==> src/rtl/detonator_pkg.sv <==
// Shared constants for the detonator keypad path: key count, code width, named key indices.
package detonator_pkg;
    localparam int unsigned N_KEYS_DEF  = 12;
    localparam int unsigned CODE_W_DEF  = 4;
    localparam int unsigned KEY_CONFIRM = 10;
    localparam int unsigned KEY_CLEAR   = 11;
endpackage

==> src/rtl/key_event_arbiter_if.sv <==
// Key-event bus between the debounce bank, the arbiter and the code-entry FSM.
interface key_event_arbiter_if #(
    parameter int unsigned N_KEYS = detonator_pkg::N_KEYS_DEF,
    parameter int unsigned CODE_W = detonator_pkg::CODE_W_DEF
);
    logic [N_KEYS-1:0] key_pulse;
    logic              lock;
    logic              out_ready;
    logic              out_valid;
    logic [CODE_W-1:0] out_code;
    logic              busy;
    logic              overrun;
    logic              overrun_clr;

    modport master (
        output key_pulse, lock, out_ready, overrun_clr,
        input  out_valid, out_code, busy, overrun
    );

    modport slave (
        input  key_pulse, lock, out_ready, overrun_clr,
        output out_valid, out_code, busy, overrun
    );
endinterface

==> src/rtl/key_arb_pick.sv <==
// Combinational winner select over the pending vector.
// KEY_ARB_RR_EN: round-robin search from ptr; otherwise lowest index wins.
module key_arb_pick #(
    parameter int unsigned N_KEYS = detonator_pkg::N_KEYS_DEF,
    parameter int unsigned CODE_W = detonator_pkg::CODE_W_DEF
) (
    input  logic [N_KEYS-1:0] pending,
`ifdef KEY_ARB_RR_EN
    input  logic [CODE_W-1:0] ptr,
`endif
    output logic              any,
    output logic [CODE_W-1:0] winner
);

`ifdef KEY_ARB_RR_EN
    logic found;

    // Index of the k-th candidate counting up from p, wrapping at N_KEYS.
    function automatic logic [CODE_W-1:0] rr_idx(input logic [CODE_W-1:0] p, input int k);
        int s;
        s = int'(p) + k;
        if (s >= int'(N_KEYS)) s = s - int'(N_KEYS);
        return CODE_W'(s);
    endfunction

    always_comb begin
        any    = |pending;
        winner = '0;
        found  = 1'b0;
        for (int k = 0; k < int'(N_KEYS); k++) begin
            if (!found && pending[rr_idx(ptr, k)]) begin
                winner = rr_idx(ptr, k);
                found  = 1'b1;
            end
        end
    end
`else
    always_comb begin
        any    = |pending;
        winner = '0;
        for (int i = int'(N_KEYS) - 1; i >= 0; i--) begin
            if (pending[i]) winner = CODE_W'(i);
        end
    end
`endif

endmodule

==> src/rtl/key_event_arbiter.sv <==
// Latches debounced key pulses as pending requests and hands one key code at a
// time to the code-entry FSM over valid/ready. KEY_ARB_RR_EN selects round-robin.
module key_event_arbiter
    import detonator_pkg::*;
#(
    parameter int unsigned N_KEYS = N_KEYS_DEF,
    parameter int unsigned CODE_W = CODE_W_DEF
) (
    input  logic                clk,
    input  logic                rst,
    key_event_arbiter_if.slave  bus
);

    logic [N_KEYS-1:0] pending;
    logic [N_KEYS-1:0] pending_n;
    logic [N_KEYS-1:0] grant_vec;
    logic              out_valid_q;
    logic [CODE_W-1:0] out_code_q;
    logic              overrun_q;
    logic              any;
    logic              load;
    logic              ovr_ev;
    logic [CODE_W-1:0] winner;

`ifdef KEY_ARB_RR_EN
    logic [CODE_W-1:0] ptr;
`endif

    key_arb_pick #(
        .N_KEYS (N_KEYS),
        .CODE_W (CODE_W)
    ) u_pick (
        .pending (pending),
`ifdef KEY_ARB_RR_EN
        .ptr     (ptr),
`endif
        .any     (any),
        .winner  (winner)
    );

    // A pulse landing on the grant edge of the same key is a fresh press, not an overrun.
    always_comb begin
        load      = (!out_valid_q || bus.out_ready) && any && !bus.lock;
        grant_vec = '0;
        if (load) grant_vec[winner] = 1'b1;
        ovr_ev    = !bus.lock && (|(bus.key_pulse & pending & ~grant_vec));
        pending_n = bus.lock ? '0 : ((pending & ~grant_vec) | bus.key_pulse);
    end

    always_ff @(posedge clk or negedge rst) begin
        if (!rst) begin
            pending     <= '0;
            out_valid_q <= 1'b0;
            out_code_q  <= '0;
            overrun_q   <= 1'b0;
        end else begin
            pending   <= pending_n;
            overrun_q <= (overrun_q & ~bus.overrun_clr) | ovr_ev;
            if (load) begin
                out_valid_q <= 1'b1;
                out_code_q  <= winner;
            end else if (bus.out_ready) begin
                out_valid_q <= 1'b0;
            end
        end
    end

`ifdef KEY_ARB_RR_EN
    // Pointer moves past the winner only on a grant.
    always_ff @(posedge clk or negedge rst) begin
        if (!rst) begin
            ptr <= '0;
        end else if (load) begin
            ptr <= (winner == CODE_W'(N_KEYS - 1)) ? '0 : winner + CODE_W'(1);
        end
    end
`endif

    assign bus.out_valid = out_valid_q;
    assign bus.out_code  = out_code_q;
    assign bus.overrun   = overrun_q;
    assign bus.busy      = (|pending) | out_valid_q;

endmodule

==> src/flat_wrapper.sv <==
// flat-port wrapper written by rule: the top's interface ports become plain ports
module key_event_arbiter_flat import detonator_pkg::*;
#(
    parameter int unsigned N_KEYS = N_KEYS_DEF,
    parameter int unsigned CODE_W = CODE_W_DEF
)
  (clk, rst, bus_key_pulse, bus_lock, bus_out_ready, bus_overrun_clr, bus_out_valid, bus_out_code, bus_busy, bus_overrun);
  key_event_arbiter_if #(.N_KEYS(N_KEYS), .CODE_W(CODE_W)) bus_i ();
  input  logic clk;
  input  logic rst;
  input wire logic [$bits(bus_i.key_pulse)-1:0] bus_key_pulse;
  input wire logic [$bits(bus_i.lock)-1:0] bus_lock;
  input wire logic [$bits(bus_i.out_ready)-1:0] bus_out_ready;
  input wire logic [$bits(bus_i.overrun_clr)-1:0] bus_overrun_clr;
  output wire logic [$bits(bus_i.out_valid)-1:0] bus_out_valid;
  output wire logic [$bits(bus_i.out_code)-1:0] bus_out_code;
  output wire logic [$bits(bus_i.busy)-1:0] bus_busy;
  output wire logic [$bits(bus_i.overrun)-1:0] bus_overrun;
  assign bus_i.key_pulse = bus_key_pulse;
  assign bus_i.lock = bus_lock;
  assign bus_i.out_ready = bus_out_ready;
  assign bus_i.overrun_clr = bus_overrun_clr;
  assign bus_out_valid = bus_i.out_valid;
  assign bus_out_code = bus_i.out_code;
  assign bus_busy = bus_i.busy;
  assign bus_overrun = bus_i.overrun;
  key_event_arbiter #(.N_KEYS(N_KEYS), .CODE_W(CODE_W)) u_core (.clk(clk), .rst(rst), .bus(bus_i));
endmodule
==> config.mk <==
export PLATFORM = asap7
export DESIGN_NAME = key_event_arbiter_flat
export DESIGN_NICKNAME = d
export VERILOG_FILES = /design/src/rtl/detonator_pkg.sv /design/src/rtl/key_event_arbiter_if.sv /design/src/rtl/key_arb_pick.sv /design/src/rtl/key_event_arbiter.sv /design/src/flat_wrapper.sv
export SDC_FILE = /design/constraint.sdc
export NUM_CORES = 1
export LEC_CHECK = 0
export ABC_AREA = 1
export BUFFER_PORTS_ARGS = -buffer_cell BUFx2_ASAP7_75t_R
export CORE_MARGIN = 1
export CORE_UTILIZATION = 58
export CORNER = TC
export CTS_BUF_LIST = BUFx4_ASAP7_75t_R BUFx8_ASAP7_75t_R
export DETAILED_ROUTE_END_ITERATION = 10
export GPL_TIMING_DRIVEN = 0
export PLACE_DENSITY = 0.92
export SLEW_MARGIN = 20
export SYNTH_ARGS = -nofsm -noshare
export SYNTH_HDL_FRONTEND = slang
export SYNTH_SLANG_ARGS = --single-unit
==> constraint.sdc <==
# times in ps, capacitances in fF
create_clock -name clk -period 330 [get_ports clk]
set_input_delay 49.5 -clock clk [delete_from_list [all_inputs] [get_ports clk]]
set_output_delay 49.5 -clock clk [all_outputs]
set_load 5 [all_outputs]
==> asap7_excerpts/config.mk <==
# Some lines of asap7/config.mk
# The design's config.mk overrides what is set with ?=.
export DONT_USE_CELLS          = *x1p*_ASAP7* *xp*_ASAP7*
export DONT_USE_CELLS          += SDF* ICG*
export PLACE_DENSITY ?= 0.60
export MIN_ROUTING_LAYER       ?= M2
export MIN_CLK_ROUTING_LAYER   ?= M4
export MAX_ROUTING_LAYER       ?= M7
==> asap7_excerpts/tech.lef <==
# Some lines of asap7/lef/asap7_tech_1x_201209.lef
LAYER M2
  TYPE ROUTING ;
  DIRECTION HORIZONTAL ;
  WIDTH 0.018 ;
  PITCH 0.045 0.036 ;
END M2
LAYER M3
  TYPE ROUTING ;
  DIRECTION VERTICAL ;
  PITCH 0.036 ;
  WIDTH 0.018 ;
END M3
LAYER M4
  TYPE ROUTING ;
  DIRECTION HORIZONTAL ;
  PITCH 0.048 ;
  WIDTH 0.024 ;
END M4
LAYER M5
  TYPE ROUTING ;
  DIRECTION VERTICAL ;
  PITCH 0.048 ;
  WIDTH 0.024 ;
END M5
LAYER M6
  TYPE ROUTING ;
  DIRECTION HORIZONTAL ;
  PITCH 0.064 ;
  WIDTH 0.032 ;
END M6
LAYER M7
  TYPE ROUTING ;
  DIRECTION VERTICAL ;
  PITCH 0.064 ;
  WIDTH 0.032 ;
  TYPE ROUTING ;
  DIRECTION VERTICAL ;
END M7
# Some lines of asap7/lef/asap7sc7p5t_28_R_1x_220121a.lef
SITE asap7sc7p5t
  CLASS CORE ;
  SIZE 0.054 BY 0.270 ;
END asap7sc7p5t
==> asap7_excerpts/setRC.tcl <==
# Some lines of asap7/setRC.tcl
# kohm/um and fF/um, for estimates until the routed wires are extracted.
set_layer_rc -layer M2 -resistance 4.62311E-02 -capacitance 1.84542E-01
set_layer_rc -layer M3 -resistance 3.63251E-02 -capacitance 1.53955E-01
set_layer_rc -layer M4 -resistance 2.03083E-02 -capacitance 1.89434E-01
set_layer_rc -layer M5 -resistance 1.93005E-02 -capacitance 1.71593E-01
set_layer_rc -layer M6 -resistance 1.18619E-02 -capacitance 1.76146E-01
set_layer_rc -layer M7 -resistance 1.25311E-02 -capacitance 1.47030E-01
set_wire_rc -signal -resistance 3.23151E-02 -capacitance 1.73323E-01
set_wire_rc -clock -resistance 5.13971E-02 -capacitance 1.44549E-01
==> asap7_excerpts/cells.lib <==
/* An excerpt, not the whole library; the values are those that the flow read. It holds, for a
   selection of cell families, the type with the most instances after synthesis of run 1. It also
   covers part of the worst setup path after layout of run 1. Delay tables are given for some arcs
   of that path. Further tables are examples, with their first few index points only. Units and
   nominal conditions, the same in each file, are given once. Everything else is left out. */
/* asap7/lib/NLDM/asap7sc7p5t_AO_RVT_TT_nldm_211120.lib.gz */
library (asap7sc7p5t_AO_RVT_TT_nldm_211120) {
  delay_model : table_lookup;
  capacitive_load_unit (1,ff);
  leakage_power_unit : "1pW";
  time_unit : "1ps";
  voltage_unit : "1V";
  input_threshold_pct_fall : 50;
  input_threshold_pct_rise : 50;
  nom_temperature : 25;
  nom_voltage : 0.7;
  output_threshold_pct_fall : 50;
  output_threshold_pct_rise : 50;
  slew_lower_threshold_pct_fall : 10;
  slew_lower_threshold_pct_rise : 10;
  slew_upper_threshold_pct_fall : 90;
  slew_upper_threshold_pct_rise : 90;
  operating_conditions (PVT_0P7V_25C) {
    process : 1;
    temperature : 25;
    voltage : 0.7;
  }
  lu_table_template (delay_template_7x7_x1) {
    variable_1 : input_net_transition;
    variable_2 : total_output_net_capacitance;
  }
  power_lut_template (power_template_7x7_x1) {
    variable_1 : input_transition_time;
    variable_2 : total_output_net_capacitance;
  }
  cell (AOI21x1_ASAP7_75t_R) {
    area : 0.11664;
    leakage_power () {
      value : 126.959;
    }
    pin (Y) {
      direction : output;
      function : "(!A1 * !B) + (!A2 * !B)";
      timing () {
        related_pin : "A2";
        timing_sense : negative_unate;
        timing_type : combinational;
        cell_rise (delay_template_7x7_x1) {
          index_1 ("5, 10, 20, 40, 80, 160, 320");
          index_2 ("0.36, 0.72, 1.44, 2.88, 5.76, 11.52, 23.04");
          values ( \
            "8.81627, 10.2534, 13.0825, 18.6841, 29.846, 52.1161, 96.6249", \
            "10.205, 11.6247, 14.4887, 20.0967, 31.2791, 53.5571, 98.0454", \
            "12.4691, 14.1163, 17.1697, 22.8172, 33.9947, 56.2696, 100.784", \
            "15.6743, 17.6764, 21.3561, 27.8388, 39.3208, 61.6117, 106.311", \
            "20.0445, 22.7222, 27.3163, 35.4464, 48.9634, 72.4076, 117.14", \
            "26.1347, 29.6034, 35.6474, 46.218, 63.007, 91.2883, 138.723", \
            "35.3782, 39.8761, 47.9934, 61.3944, 83.2175, 118.549, 175.997" \
          );
        }
      }
      internal_power () {
        related_pin : "B";
        when : "(!A1 * !A2)";
        rise_power (power_template_7x7_x1) {
          index_1 ("5, 10, 20");
          index_2 ("0.36, 0.72, 1.44");
          values ( \
            "0.253657, 0.257604, 0.26242", \
            "0.247912, 0.252821, 0.257262", \
            "0.24765, 0.247589, 0.24913" \
          );
        }
      }
    }
    pin (A1) {
      direction : input;
      capacitance : 1.11252;
      rise_capacitance : 1.09883;
      fall_capacitance : 1.11252;
    }
    pin (A2) {
      direction : input;
      capacitance : 0.963289;
      rise_capacitance : 0.963289;
      fall_capacitance : 0.962465;
    }
    pin (B) {
      direction : input;
      capacitance : 1.13437;
      rise_capacitance : 1.13437;
      fall_capacitance : 1.1324;
    }
  }
}
/* asap7/lib/NLDM/asap7sc7p5t_INVBUF_RVT_TT_nldm_220122.lib.gz */
library (asap7sc7p5t_INVBUF_RVT_TT_nldm_211120) {
  cell (INVx1_ASAP7_75t_R) {
    area : 0.04374;
    leakage_power () {
      value : 51.1588;
    }
    pin (Y) {
      direction : output;
      function : "!A";
    }
    pin (A) {
      direction : input;
      capacitance : 0.619928;
      rise_capacitance : 0.619928;
      fall_capacitance : 0.619647;
    }
  }
}
/* asap7/lib/NLDM/asap7sc7p5t_OA_RVT_TT_nldm_211120.lib.gz */
library (asap7sc7p5t_OA_RVT_TT_nldm_211120) {
  lu_table_template (delay_template_7x7_x1) {
    variable_1 : input_net_transition;
    variable_2 : total_output_net_capacitance;
  }
  cell (OAI21x1_ASAP7_75t_R) {
    area : 0.11664;
    pin (Y) {
      direction : output;
      function : "(!A1 * !A2) + (!B)";
      timing () {
        related_pin : "A2";
        timing_sense : negative_unate;
        timing_type : combinational;
        cell_fall (delay_template_7x7_x1) {
          index_1 ("5, 10, 20, 40, 80, 160, 320");
          index_2 ("0.72, 1.44, 2.88, 5.76, 11.52, 23.04, 46.08");
          values ( \
            "7.93771, 10.0274, 14.1564, 22.3488, 38.6922, 71.3622, 136.674", \
            "9.15038, 11.2579, 15.4091, 23.6117, 39.9646, 72.624, 137.934", \
            "11.1191, 13.4981, 17.8524, 26.0543, 42.4635, 75.1129, 140.378", \
            "14.0621, 16.9359, 21.9755, 30.9006, 47.2554, 79.7916, 145.194", \
            "17.9028, 21.7487, 28.0838, 38.6772, 56.7831, 89.4328, 155.082", \
            "22.6691, 27.8013, 36.4449, 50.1675, 72.1214, 108.749, 174.267", \
            "28.2211, 35.3071, 47.0391, 65.5644, 94.2023, 138.655, 212.516" \
          );
        }
      }
    }
    pin (A1) {
      direction : input;
      capacitance : 1.1124;
      rise_capacitance : 1.1124;
      fall_capacitance : 1.09705;
    }
    pin (A2) {
      direction : input;
      capacitance : 0.952497;
      rise_capacitance : 0.952497;
      fall_capacitance : 0.952422;
    }
    pin (B) {
      direction : input;
      capacitance : 1.25069;
      rise_capacitance : 1.24855;
      fall_capacitance : 1.25069;
    }
  }
}
/* asap7/lib/NLDM/asap7sc7p5t_SEQ_RVT_TT_nldm_220123.lib */
library (asap7sc7p5t_SEQ_RVT_TT_nldm_220123) {
  power_lut_template (passive_power_template_7x1) {
    variable_1 : input_transition_time;
  }
  cell (DFFASRHQNx1_ASAP7_75t_R) {
    area : 0.37908;
    leakage_power () {
      value : 288.555;
    }
    pin (QN) {
      direction : output;
      function : "IQN";
    }
    pin (CLK) {
      direction : input;
      capacitance : 0.462899;
      rise_capacitance : 0.462899;
      fall_capacitance : 0.461096;
      internal_power () {
        when : "(!D * !RESETN * !SETN * !QN)";
        rise_power (passive_power_template_7x1) {
          index_1 ("5, 10");
          values ( \
            "0.267014, 0.264108" \
          );
        }
      }
    }
    pin (D) {
      direction : input;
      capacitance : 0.561679;
      rise_capacitance : 0.561679;
      fall_capacitance : 0.558755;
    }
    pin (RESETN) {
      direction : input;
      capacitance : 0.73979;
      rise_capacitance : 0.73979;
      fall_capacitance : 0.737324;
    }
    pin (SETN) {
      direction : input;
      capacitance : 1.07945;
      rise_capacitance : 1.07724;
      fall_capacitance : 1.07945;
    }
    ff (IQN,IQNN) {
      clear : "!SETN";
      clocked_on : "CLK";
      next_state : "!D";
      preset : "!RESETN";
    }
  }
}
/* asap7/lib/NLDM/asap7sc7p5t_SIMPLE_RVT_TT_nldm_211120.lib.gz */
library (asap7sc7p5t_SIMPLE_RVT_TT_nldm_211120) {
  lu_table_template (delay_template_7x7_x1) {
    variable_1 : input_net_transition;
    variable_2 : total_output_net_capacitance;
  }
  cell (NAND2x1_ASAP7_75t_R) {
    area : 0.08748;
    leakage_power () {
      value : 91.2355;
    }
    pin (Y) {
      direction : output;
      function : "(!A) + (!B)";
      timing () {
        related_pin : "A";
        timing_sense : negative_unate;
        timing_type : combinational;
        cell_rise (delay_template_7x7_x1) {
          index_1 ("5, 10, 20, 40, 80, 160, 320");
          index_2 ("0.72, 1.44, 2.88, 5.76, 11.52, 23.04, 46.08");
          values ( \
            "10.3771, 13.3413, 19.1228, 30.5845, 53.379, 98.8811, 189.833", \
            "12.0925, 15.154, 20.9162, 32.3863, 55.2153, 100.62, 191.583", \
            "15.7507, 18.7545, 24.5881, 36.0576, 58.8838, 104.254, 195.214", \
            "21.3315, 25.3203, 32.1452, 43.7216, 66.2966, 111.945, 202.613", \
            "29.1912, 34.8475, 43.9521, 58.3469, 81.6269, 126.7, 217.199", \
            "40.4332, 48.1528, 60.5689, 80.4883, 110.823, 157.212, 247.532", \
            "57.4361, 67.6185, 84.5849, 111.54, 153.242, 214.379, 309.309" \
          );
        }
      }
    }
    pin (A) {
      direction : input;
      capacitance : 0.990183;
      rise_capacitance : 0.990183;
      fall_capacitance : 0.953971;
    }
    pin (B) {
      direction : input;
      capacitance : 0.990331;
      rise_capacitance : 0.988843;
      fall_capacitance : 0.990331;
    }
  }
}
Cells and area after synthesis of run 1, for the excerpt's cell types.
Instances and area: INVx1 (number 23, total area 1.006 sq um); DFFASRHQNx1 (number 18, total area 6.823 sq um); AOI21x1 (number 14, total area 1.633 sq um); NAND2x1 (number 10, total area 0.875 sq um); OAI21x1 (number 9, total area 1.050 sq um); types not in the excerpt (20) (number 57, total area 5.817 sq um); total (number 131, total area 17.204 sq um).

Cell delays on the worst setup path of the routed design of run 1. Loads are pin plus wire capacitance. Wire resistance can move a delay away from a plain table lookup.

Kind: reg-to-reg. Launch clock arrival: 51.1 ps.

Arcs: DFFASRHQNx1 (timing arc CLK to QN, edge in and out rise to fall, wire delay to the input 0.0 ps, slew at the input 20.9 ps, fanout 3, load capacitance 3.72 fF, cell delay 76.2 ps, output arrival 127.3 ps); AND2x4 (timing arc B to Y, edge in and out fall to fall, wire delay to the input 0.5 ps, slew at the input 45.0 ps, fanout 2, load capacitance 1.43 fF, cell delay 29.4 ps, output arrival 157.2 ps); AO21x1 (timing arc A1 to Y, edge in and out fall to fall, wire delay to the input 0.1 ps, slew at the input 8.5 ps, fanout 1, load capacitance 1.02 fF, cell delay 22.0 ps, output arrival 179.3 ps); AOI21x1 (timing arc A2 to Y, edge in and out fall to rise, wire delay to the input 0.0 ps, slew at the input 11.8 ps, fanout 2, load capacitance 3.50 fF, cell delay 22.9 ps, output arrival 202.3 ps); NOR2x2 (timing arc B to Y, edge in and out rise to fall, wire delay to the input 0.1 ps, slew at the input 40.8 ps, fanout 5, load capacitance 5.64 fF, cell delay 26.0 ps, output arrival 228.3 ps); NAND2x1 (timing arc A to Y, edge in and out fall to rise, wire delay to the input 0.2 ps, slew at the input 29.2 ps, fanout 2, load capacitance 2.02 fF, cell delay 24.2 ps, output arrival 252.8 ps); OAI21x1 (timing arc A2 to Y, edge in and out rise to fall, wire delay to the input 0.3 ps, slew at the input 28.0 ps, fanout 2, load capacitance 2.31 fF, cell delay 17.6 ps, output arrival 270.7 ps); NOR2x1 (timing arc B to Y, edge in and out fall to rise, wire delay to the input 0.3 ps, slew at the input 22.5 ps, fanout 1, load capacitance 1.25 fF, cell delay 15.4 ps, output arrival 286.3 ps); NOR2x1 (timing arc B to Y, edge in and out rise to fall, wire delay to the input 0.1 ps, slew at the input 18.5 ps, fanout 1, load capacitance 1.31 fF, cell delay 13.7 ps, output arrival 300.2 ps); NAND3x1 (timing arc B to Y, edge in and out fall to rise, wire delay to the input 0.1 ps, slew at the input 15.2 ps, fanout 1, load capacitance 1.60 fF, cell delay 19.5 ps, output arrival 319.8 ps); OAI21x1 (timing arc A1 to Y, edge in and out rise to fall, wire delay to the input 0.2 ps, slew at the input 26.5 ps, fanout 1, load capacitance 2.11 fF, cell delay 16.2 ps, output arrival 336.2 ps); NAND2x2 (timing arc B to Y, edge in and out fall to rise, wire delay to the input 0.2 ps, slew at the input 29.9 ps, fanout 1, load capacitance 0.71 fF, cell delay 13.6 ps, output arrival 349.9 ps).

Arrival: 350.0 ps. Required time: 366.6 ps. Slack: 16.6 ps.

==> flow_summary.yaml, run 1 <==
final_layout:
  postLayoutCoreUtil_pct: 76.6
  most_frequent_cells_in_the_layout: "INVx1_ASAP7_75t_R, BUFx2_ASAP7_75t_R, DFFASRHQNx1_ASAP7_75t_R, TIEHIx1_ASAP7_75t_R, AOI21x1_ASAP7_75t_R"
  synth_to_final_area_change_pct: 23.4
  leading_cell_type_in_the_layout_fill_and_taps_excluded: "INVx1_ASAP7_75t_R"
  layout.filler_cells: 136
  antenna_diode_instance_count: 0
  post_route_cells_drive_above_1_share_pct: 32.0
  design.final.nets: 193
clock_tree:
  clock-root-buffer: "BUFx4_ASAP7_75t_R"
  reg_clk_slew_reported_paths_ps: 21
  cts_tree: "built"
  number_of_cts_inserted_buffers: 3
  numClockSinks: 18
  htreeDepth: 1
  clk-insertion-delay-late_ps: 51
  cts-root-to-sink-buffers: 2
  ctsResizeCount: 0
grt:
  first_pass_grt_wire_length_um: 513
  groute.usage.overall_pct: 7.03
  grt_max_degree: 19
  grt.overflow.total: 0
  grt_pass1_vias: 1276
sta:
  slew_viol_final: 0
  setup_repair_after_global_routing_missed_its_margin: "false"
  relSlewSlack_pct: 75.1
  finalClockSkew_ps: 2.25
  final_hold_viol_count: 0
  finalCriticalPeriod_ps: 313
  final.period_utilization_pct: 95.0
  setup_tns_ps: 0
  number_of_setup_violations_in_the_final_report: 0
  fmax_mhz: 3190
  worst-slew-pin-transition_ps: 79.6
detailed_routing:
  dr.max_layer_used: "M5"
  drt_iter0_markers: 6
  remaining_drc_errors: 0
  postRouteWirelength_um: 300
  m3_wirelength_um: 158
  vias_per_cell: 5.68
  via_count: 1209
  firstDrtPassIters: 3
  antenna_left: 0
  m2_length_um: 100
  wl_m4_um: 24
  wl_per_cell_um: 1.41
synth:
  yosys.area.top_type_share_pct: 39.7
  compound_gate_fraction_of_synth_area_pct: 26.4
  post_synth_instance_area_sq_um: 17.2
  synth_cell_types: 25
  synth-xor-area-share_pct: 0
  synth.yosys.warnings: 1
  synth-adder-area-share_pct: 0
  synth_cells: 131
  ys_top_cells_by_area: "DFFASRHQNx1_ASAP7_75t_R, AOI21x1_ASAP7_75t_R, OAI21x1_ASAP7_75t_R, INVx1_ASAP7_75t_R, NAND2x1_ASAP7_75t_R"
  post_synth.cell_area_avg_sq_um: 0.131
  netlist.top_cell.by_area: "DFFASRHQNx1_ASAP7_75t_R"
  synth-seq-cells: 18
  ys_seq_area_share_pct: 39.7
  synthSimpleGateAreaFrac_pct: 24.4
  main_combinational_cell_family_by_area_after_synthesis: "compound AO/OA/AOI/OAI gates"
placement:
  gpl.final_weighted_congestion: 0.484
  detailed_place_hpwl_um: 253
  port_buffers: 22
floorplanning:
  die_w_um: 7.45
  core_area_sq_um: 27.7
  num_rows: 19
  start_util_pct: 62.1
  io_pins: 24
  die_h_um: 7.45
  die_area_sq_um: 55.4
flow_run:
  drv.max_cap_violation_count: 0
setup_path:
  critical_path_peak_fanout: 5
  worstSetupEndpointType: "register"
  reg2reg_setup_slack_ps: 17
  critPathLaunchType: "register"
  crit_required_ps: 367
  timing.setup.critical_path_class: "register to register"
  crit_arrival_ps: 350
pwr:
  leakagePower_nw: 13.2
  totalPowerFinal_uw: 164
  power_per_cell_area_nw_per_um2: 7740
  irDropWorstVdd_uv: 4010
status:
  run_status: "finished, final reports clean"
hold_path:
  hold_path_class: "input port to async pin"
[final timing paths]
| check | start | end | depth (start not counted) |
|---|---|---|---|
| min reg2reg | u_core.bus.out_code[0] | u_core.bus.out_code[0] | 2 |
| max in group asynchronous | rst | u_core.pending[2] | 1 |
| min in group clk | bus_lock | u_core.pending[9] | 2 |
| max reg2reg | u_core.pending[8] | u_core.bus.overrun | 11 |
| max | u_core.pending[8] | u_core.bus.overrun | 11 |
| min | rst | u_core.bus.out_code[0] | 1 |
[registers in the layout (all words and copies together), names as in the netlist]
name                  count
u_core.pending           12
u_core.bus.overrun        1
u_core.bus.out_valid      1
u_core.bus.out_code       4
[cells by family after synthesis]
family	Yosys count
AOI/OAI and AO/OA	42
buffers and inverters	30
DFF	18
other	1
and+or+nand+nor	40
[power by group]
group	total, mW	leakage [nW]	switching, mW	internal (mW)
sequential	0.0605	3.01	0.00555	0.0549
combinational	0.0567	9.63	0.0347	0.0221
clock	0.0470	0.597	0.0205	0.0266
[critical path, cell delays in order, from the launching register on]
cell	delay, ps
DFFASRHQNx1_ASAP7_75t_R	76
AND2x4_ASAP7_75t_R	29
AO21x1_ASAP7_75t_R	22
AOI21x1_ASAP7_75t_R	23
NOR2x2_ASAP7_75t_R	26
NAND2x1_ASAP7_75t_R	24
OAI21x1_ASAP7_75t_R	18
NOR2x1_ASAP7_75t_R	15
NOR2x1_ASAP7_75t_R	14
NAND3x1_ASAP7_75t_R	19
OAI21x1_ASAP7_75t_R	16
NAND2x2_ASAP7_75t_R	14
[area by class of cell]
type,instances,area (sq um),area share [%]
flip-flops and latches,18,6.82,32.1
clock buffers,4,0.481,2.27
inverters,29,1.44,6.80
tie cells,18,0.787,3.71
plain buffers,1,0.146,0.687
well taps,38,1.11,5.22
repair buffers,23,1.69,7.97
multi-input cells,82,8.75,41.2
[metrics by stage]
| step | hold WS, ps | worst slack, ps | cell area, sq um | std cells |
|---|---|---|---|---|
| 2_1_floorplan | 28.3 | 36.0 | 17.9 | 148 |
| 3_3_place_gp | 61.9 | 19.0 | 20.7 | 208 |
| 3_5_place_dp | 62.7 | 15.2 | 20.7 | 208 |
| 4_1_cts | 4.49 | 11.9 | 21.1 | 212 |
| 5_1_grt | 4.86 | 4.71 | 21.2 | 213 |
| 6_report | 3.70 | 16.6 | 21.2 | 213 |
[timing repair]
item / CTS / global route
setup buffers: 0 / 1
hold endpoints to repair: 0 / 0
endpoints found under the setup margin: 0 / 1
hold buffers: 0 / 0
[metal layers]
layer / vias to the layer above / track usage, %
M4: 15 / 2.03
M1: 483 / -
M3: 65 / 15.1
M7: - / 0
M6: 0 / 0
M2: 646 / 13.8
M5: 0 / 3.33
[Yosys cell counts, drive strengths merged]
cell type / number
OR3: 2
NOR3: 1
DFFASRHQN: 18
NAND3: 2
AOI22: 1
AND2: 5
AND3: 4
OR2: 1
AO21: 10
NAND2: 12
BUF: 1
INV: 29
OAI21: 9
OA21: 8
AOI21: 14
NOR2: 13
TIEHI: 1
Power figures use the tool's default switching activity.
==> run 2, diff against run 1 <==
--- a/config.mk
+++ b/config.mk
@@ -11,10 +11,12 @@
 export CORE_UTILIZATION = 58
 export CORNER = TC
 export CTS_BUF_LIST = BUFx4_ASAP7_75t_R BUFx8_ASAP7_75t_R
+export CTS_CLUSTER_SIZE = 40
 export DETAILED_ROUTE_END_ITERATION = 10
 export GPL_TIMING_DRIVEN = 0
+export HOLD_SLACK_MARGIN = 8.0
 export PLACE_DENSITY = 0.92
-export SLEW_MARGIN = 20
+export SLEW_MARGIN = 40
 export SYNTH_ARGS = -nofsm -noshare
 export SYNTH_HDL_FRONTEND = slang
 export SYNTH_SLANG_ARGS = --single-unit
==> flow_summary.yaml, run 2 (same netlist as run 1, synthesis figures left out) <==
clock_tree:
  htreeDepth: 1
  number_of_cts_inserted_buffers: 3
  ctsResizeCount: 0
  clock-root-buffer: "BUFx4_ASAP7_75t_R"
  clk-insertion-delay-late_ps: 52
  numClockSinks: 18
  cts_tree: "built"
  reg_clk_slew_reported_paths_ps: 22
  cts-root-to-sink-buffers: 2
placement:
  port_buffers: 22
  detailed_place_hpwl_um: 253
  placement.cell_area_sq_um: 20.7
  gpl.final_weighted_congestion: 0.484
  post-place-cells: 208
final_layout:
  layoutNonFillerInstCount: 215
  most_frequent_cells_in_the_layout: "BUFx2_ASAP7_75t_R, INVx1_ASAP7_75t_R, DFFASRHQNx1_ASAP7_75t_R, TIEHIx1_ASAP7_75t_R, AOI21x1_ASAP7_75t_R"
  antenna_diode_instance_count: 0
  post_route_cells_drive_above_1_share_pct: 32.8
  synth_to_final_area_change_pct: 24.2
  design.final.nets: 195
  largest-register: "u_core.pending"
  largest_register_ffs: 12
  leading_cell_type_in_the_layout_fill_and_taps_excluded: "BUFx2_ASAP7_75t_R"
  finalInstanceArea_sq_um: 21.4
grt:
  groute.usage.overall_pct: 7.03
  use_m4_pct: 2.10
  first_pass_grt_wire_length_um: 513
  grt.m2_usage_pct: 13.7
  grt_pass1_vias: 1284
  grt.overflow.total: 0
  grt_max_degree: 19
  global_route.peak_usage_layer: "M3"
  grt_util_m3_pct: 15.1
floorplanning:
  core_area_sq_um: 27.7
  start_util_pct: 62.1
  num_rows: 19
  die_w_um: 7.45
  die_h_um: 7.45
  io_pins: 24
  die_area_sq_um: 55.4
detailed_routing:
  remaining_drc_errors: 0
  antenna_left: 0
  via_count: 1229
  postRouteWirelength_um: 304
  drt_iter0_markers: 9
  firstDrtPassIters: 2
  vias_per_cell: 5.72
  wl_per_cell_um: 1.41
setup_path:
  cp_num_buf_inv: 0
  cpMaxStageDelayCell: "DFFASRHQNx1_ASAP7_75t_R"
  cpLargestDelayFamily: "simple AND/OR/NAND/NOR gates"
  ff2ff_path_depth: 11
  worstReg2RegStart: "u_core.pending[8]"
  critPathLaunchType: "register"
  crit_arrival_ps: 352
  reg2reg_setup_slack_ps: 16
  critical_path_peak_fanout: 5
  worst_r2r_endpoint: "u_core.bus.overrun"
  worstSetupEndpointType: "register"
  crit_required_ps: 367
  timing.setup.critical_path_class: "register to register"
  crit_path_cell_trace: "AND2x4, AO21x1, AOI21x1, NOR2x2, NAND2x1, OAI21x1, NOR2x1, NOR2x1, NAND3x1, OAI21x1, NAND2x2"
  critical_path.max_stage_delay_ps: 77
sta:
  final_hold_viol_count: 0
  relSlewSlack_pct: 75.0
  setup_tns_ps: 0
  final.period_utilization_pct: 95.2
  number_of_setup_violations_in_the_final_report: 0
  finalCriticalPeriod_ps: 314
  worst-slew-pin-transition_ps: 80.1
  slew_viol_final: 0
  fmax_mhz: 3180
  setup_repair_after_global_routing_missed_its_margin: "false"
  finalClockSkew_ps: 2.92
flow_run:
  drv.max_cap_violation_count: 0
hold_path:
  hold_path_class: "input port to async pin"
pwr:
  power_per_cell_area_nw_per_um2: 7720
  leakagePower_nw: 13.4
  irDropWorstVdd_uv: 4060
  totalPowerFinal_uw: 165
status:
  run_status: "finished, final reports clean"
-- run 2: where the power goes --
part / internal [mW] / total (mW) / leakage (nW) / switching (mW)
clock network: 0.0266 / 0.0473 / 0.597 / 0.0208
registers: 0.0549 / 0.0605 / 3.01 / 0.00557
logic: 0.0223 / 0.0572 / 9.77 / 0.0349
-- run 2: metal layers --
metal	share of wire (%)	wire length, um	vias up
M1	-	-	487
M2	33	101	657
M3	52	158	69
M4	8.6	26	16
M5	5.6	17	0
M6	0	0	0
M7	0	0	-
-- run 2: how the worst max path moves through the flow --
| stage | cells past startpoint | endpoint | slack (ps) | startpoint |
|---|---|---|---|---|
| floorplan | 13 | u_core.bus.overrun | 36 | u_core.pending[0] |
| global placement | 13 | u_core.bus.overrun | 19 | u_core.pending[0] |
| detailed placement | 13 | u_core.bus.overrun | 15 | u_core.pending[0] |
| CTS | 6 | bus_busy | 12 | u_core.pending[0] |
| global route | 13 | u_core.bus.overrun | 5 | u_core.pending[10] |
| finish | 11 | u_core.bus.overrun | 16 | u_core.pending[8] |
-- run 2: cell type report --
class	instances	area (sq um)
Multi-Input combinational cell	82	8.75
Inverter	29	1.44
Fill cell	134	6.33
Timing Repair Buffer	25	1.84
Buffer	1	0.146
Clock buffer	4	0.481
Sequential cell	18	6.82
Tap cell	38	1.11
Tie cell	18	0.787
-- run 2: repair_timing --
item / CTS / global route
hold endpoints to repair: 21 / 0
hold buffers: 2 / 0
endpoints found under the setup margin: 0 / 1
setup buffers: 0 / 1
-- run 2: stage by stage --
stage	setup WS [ps]	util [%]	hold slack (ps)
detailed placement	15.2	74.6	62.7
global route	4.71	77.2	20.1
global placement	19.0	74.6	61.9
finish	15.7	77.2	18.4
CTS	11.9	76.8	19.3
floorplan	36.0	-	28.3
==> run 3, diff against run 2 <==
==> constraint.sdc (replaced) <==
# times in ps, capacitances in fF
create_clock -name clk -period 300 [get_ports clk]
set_input_delay 45 -clock clk [delete_from_list [all_inputs] [get_ports clk]]
set_output_delay 45 -clock clk [all_outputs]
set_load 5 [all_outputs]
==> flow_summary.yaml, run 3 (same netlist as run 1, synthesis figures left out) <==
detailed_routing:
  remaining_drc_errors: 0
  postRouteWirelength_um: 328
  firstDrtPassIters: 3
  vias_per_cell: 5.75
  wl_per_cell_um: 1.45
  m3_wirelength_um: 174
  via_count: 1300
  m2_length_um: 105
  wl_m4_um: 29
  antenna_left: 0
  drt_iter0_markers: 2
setup_path:
  cpMaxStageDelayCell: "DFFASRHQNx1_ASAP7_75t_R"
  critical_path.max_stage_delay_ps: 73
  timing.setup.critical_path_class: "register to register"
  critPathLaunchType: "register"
  worstSetupEndpointType: "register"
  crit_required_ps: 335
  crit_path_cell_trace: "BUFx3, NAND2x1, AO21x1, AOI21x1, NOR2x2, INVx2, NAND3x1, OAI21x1, NOR2x1, NOR2x1, NAND2x1, OAI21x1, NAND2x2"
  critPathLaunch: "u_core.pending[10]"
  cpLargestDelayFamily: "simple AND/OR/NAND/NOR gates"
  worstReg2RegStart: "u_core.pending[10]"
  critical_path_peak_fanout: 5
  cp_num_buf_inv: 2
  crit_arrival_ps: 349
floorplanning:
  io_pins: 24
  num_rows: 19
  die_w_um: 7.45
  core_area_sq_um: 27.7
  die_h_um: 7.45
  start_util_pct: 62.1
  die_area_sq_um: 55.4
grt:
  grt_max_degree: 19
  grt_pass1_vias: 1355
  first_pass_grt_wire_length_um: 560
  groute.usage.overall_pct: 7.70
  grt.overflow.total: 0
placement:
  gpl.final_weighted_congestion: 0.484
  placement.cell_area_sq_um: 20.7
  port_buffers: 22
  detailed_place_hpwl_um: 253
  post-place-cells: 208
flow_run:
  drv.max_cap_violation_count: 0
pwr:
  totalPowerFinal_uw: 188
  leakagePower_nw: 14.7
  irDropWorstVdd_uv: 4500
  power_per_cell_area_nw_per_um2: 8370
final_layout:
  largest_register_ffs: 12
  post_route_cells_drive_above_1_share_pct: 37.8
  most_frequent_cells_in_the_layout: "BUFx2_ASAP7_75t_R, INVx1_ASAP7_75t_R, DFFASRHQNx1_ASAP7_75t_R, TIEHIx1_ASAP7_75t_R, AOI21x1_ASAP7_75t_R"
  layoutNonFillerInstCount: 226
  layout.filler_cells: 125
  synth_to_final_area_change_pct: 30.3
  largest-register: "u_core.pending"
  antenna_diode_instance_count: 0
  leading_cell_type_in_the_layout_fill_and_taps_excluded: "BUFx2_ASAP7_75t_R"
  finalInstanceArea_sq_um: 22.4
  postLayoutCoreUtil_pct: 80.9
  design.final.nets: 206
sta:
  finalCriticalPeriod_ps: 315
  fin_hold_ws_ps: 14.7
  worst-slew-pin-transition_ps: 79.5
  relSlewSlack_pct: 75.2
  fin_ws_ps: -14.6
  slew_viol_final: 0
  finalClockSkew_ps: 2.53
  final_hold_viol_count: 0
  number_of_setup_violations_in_the_final_report: 1
  fmax_mhz: 3180
  setup_repair_after_global_routing_missed_its_margin: "true"
  final.period_utilization_pct: 105
hold_path:
  hold_path_class: "input port to register"
  min_from: "bus_key_pulse[5]"
clock_tree:
  reg_clk_slew_reported_paths_ps: 21
  htreeDepth: 1
  cts_tree: "built"
  cts-root-to-sink-buffers: 2
  clock-root-buffer: "BUFx4_ASAP7_75t_R"
  clk-insertion-delay-late_ps: 51
  number_of_cts_inserted_buffers: 3
  numClockSinks: 18
status:
  run_status: "complete, but fails checks"
  violated_checks: "negative setup slack"
run 3: area by class of cell:
type | count | area (sq um) | area share [%]
multi-input cells | 82 | 8.82 | 39.4
flip-flops and latches | 18 | 6.82 | 30.4
repair buffers | 36 | 2.80 | 12.5
inverters | 29 | 1.44 | 6.44
well taps | 38 | 1.11 | 4.94
tie cells | 18 | 0.787 | 3.51
clock buffers | 4 | 0.481 | 2.15
plain buffers | 1 | 0.146 | 0.651
run 3: routing by layer:
layer,global-route usage (%),up-vias,part of all wire (%)
M7,0,-,0
M1,-,509,-
M4,2.32,16,8.8
M2,14.9,701,32
M6,0,0,0
M3,16.7,74,53
M5,3.47,0,5.5
run 3: metrics by stage:
stage	worst slack (ps)	setup TNS [ps]
6_report	-14.6	-14.6
5_1_grt	-28.9	-28.9
3_5_place_dp	-14.8	-14.8
2_1_floorplan	5.97	0
3_3_place_gp	-11.0	-11.0
4_1_cts	-7.59	-7.59
run 3: worst register-to-register path, stage delays in order (launching register included):
cell and delay, ps:
DFFASRHQNx1_ASAP7_75t_R 73, BUFx3_ASAP7_75t_R 28, NAND2x1_ASAP7_75t_R 10, AO21x1_ASAP7_75t_R 23
AOI21x1_ASAP7_75t_R 18, NOR2x2_ASAP7_75t_R 26, INVx2_ASAP7_75t_R 14, NAND3x1_ASAP7_75t_R 20
OAI21x1_ASAP7_75t_R 18, NOR2x1_ASAP7_75t_R 15, NOR2x1_ASAP7_75t_R 14, NAND2x1_ASAP7_75t_R 13
OAI21x1_ASAP7_75t_R 15, NAND2x2_ASAP7_75t_R 14
run 3: path summary, 6_finish.rpt:
path	to	slack, ps	depth (start not counted)
setup / recovery	u_core.bus.overrun	-15	13
hold / removal	u_core.pending[5]	15	3
setup reg to reg	u_core.bus.overrun	-15	13
hold reg to reg	u_core.bus.out_code[2]	70	2
max in group asynchronous	u_core.pending[2]	263	2
min in group asynchronous	u_core.bus.out_code[0]	15	2
run 3: report_power, final:
part	switching, mW	internal [mW]
combinational	0.0416	0.0289
sequential	0.00494	0.0604
clock	0.0225	0.0292
total	0.0690	0.118
run 3: timing repair:
action	4_1_cts	5_1_grt
resized for setup	1	1
pin swaps	4	0
hold endpoints to repair	23	0
setup buffers	10	2
cloned	0	0
setup endpoints to repair	2	2
hold buffers	2	0
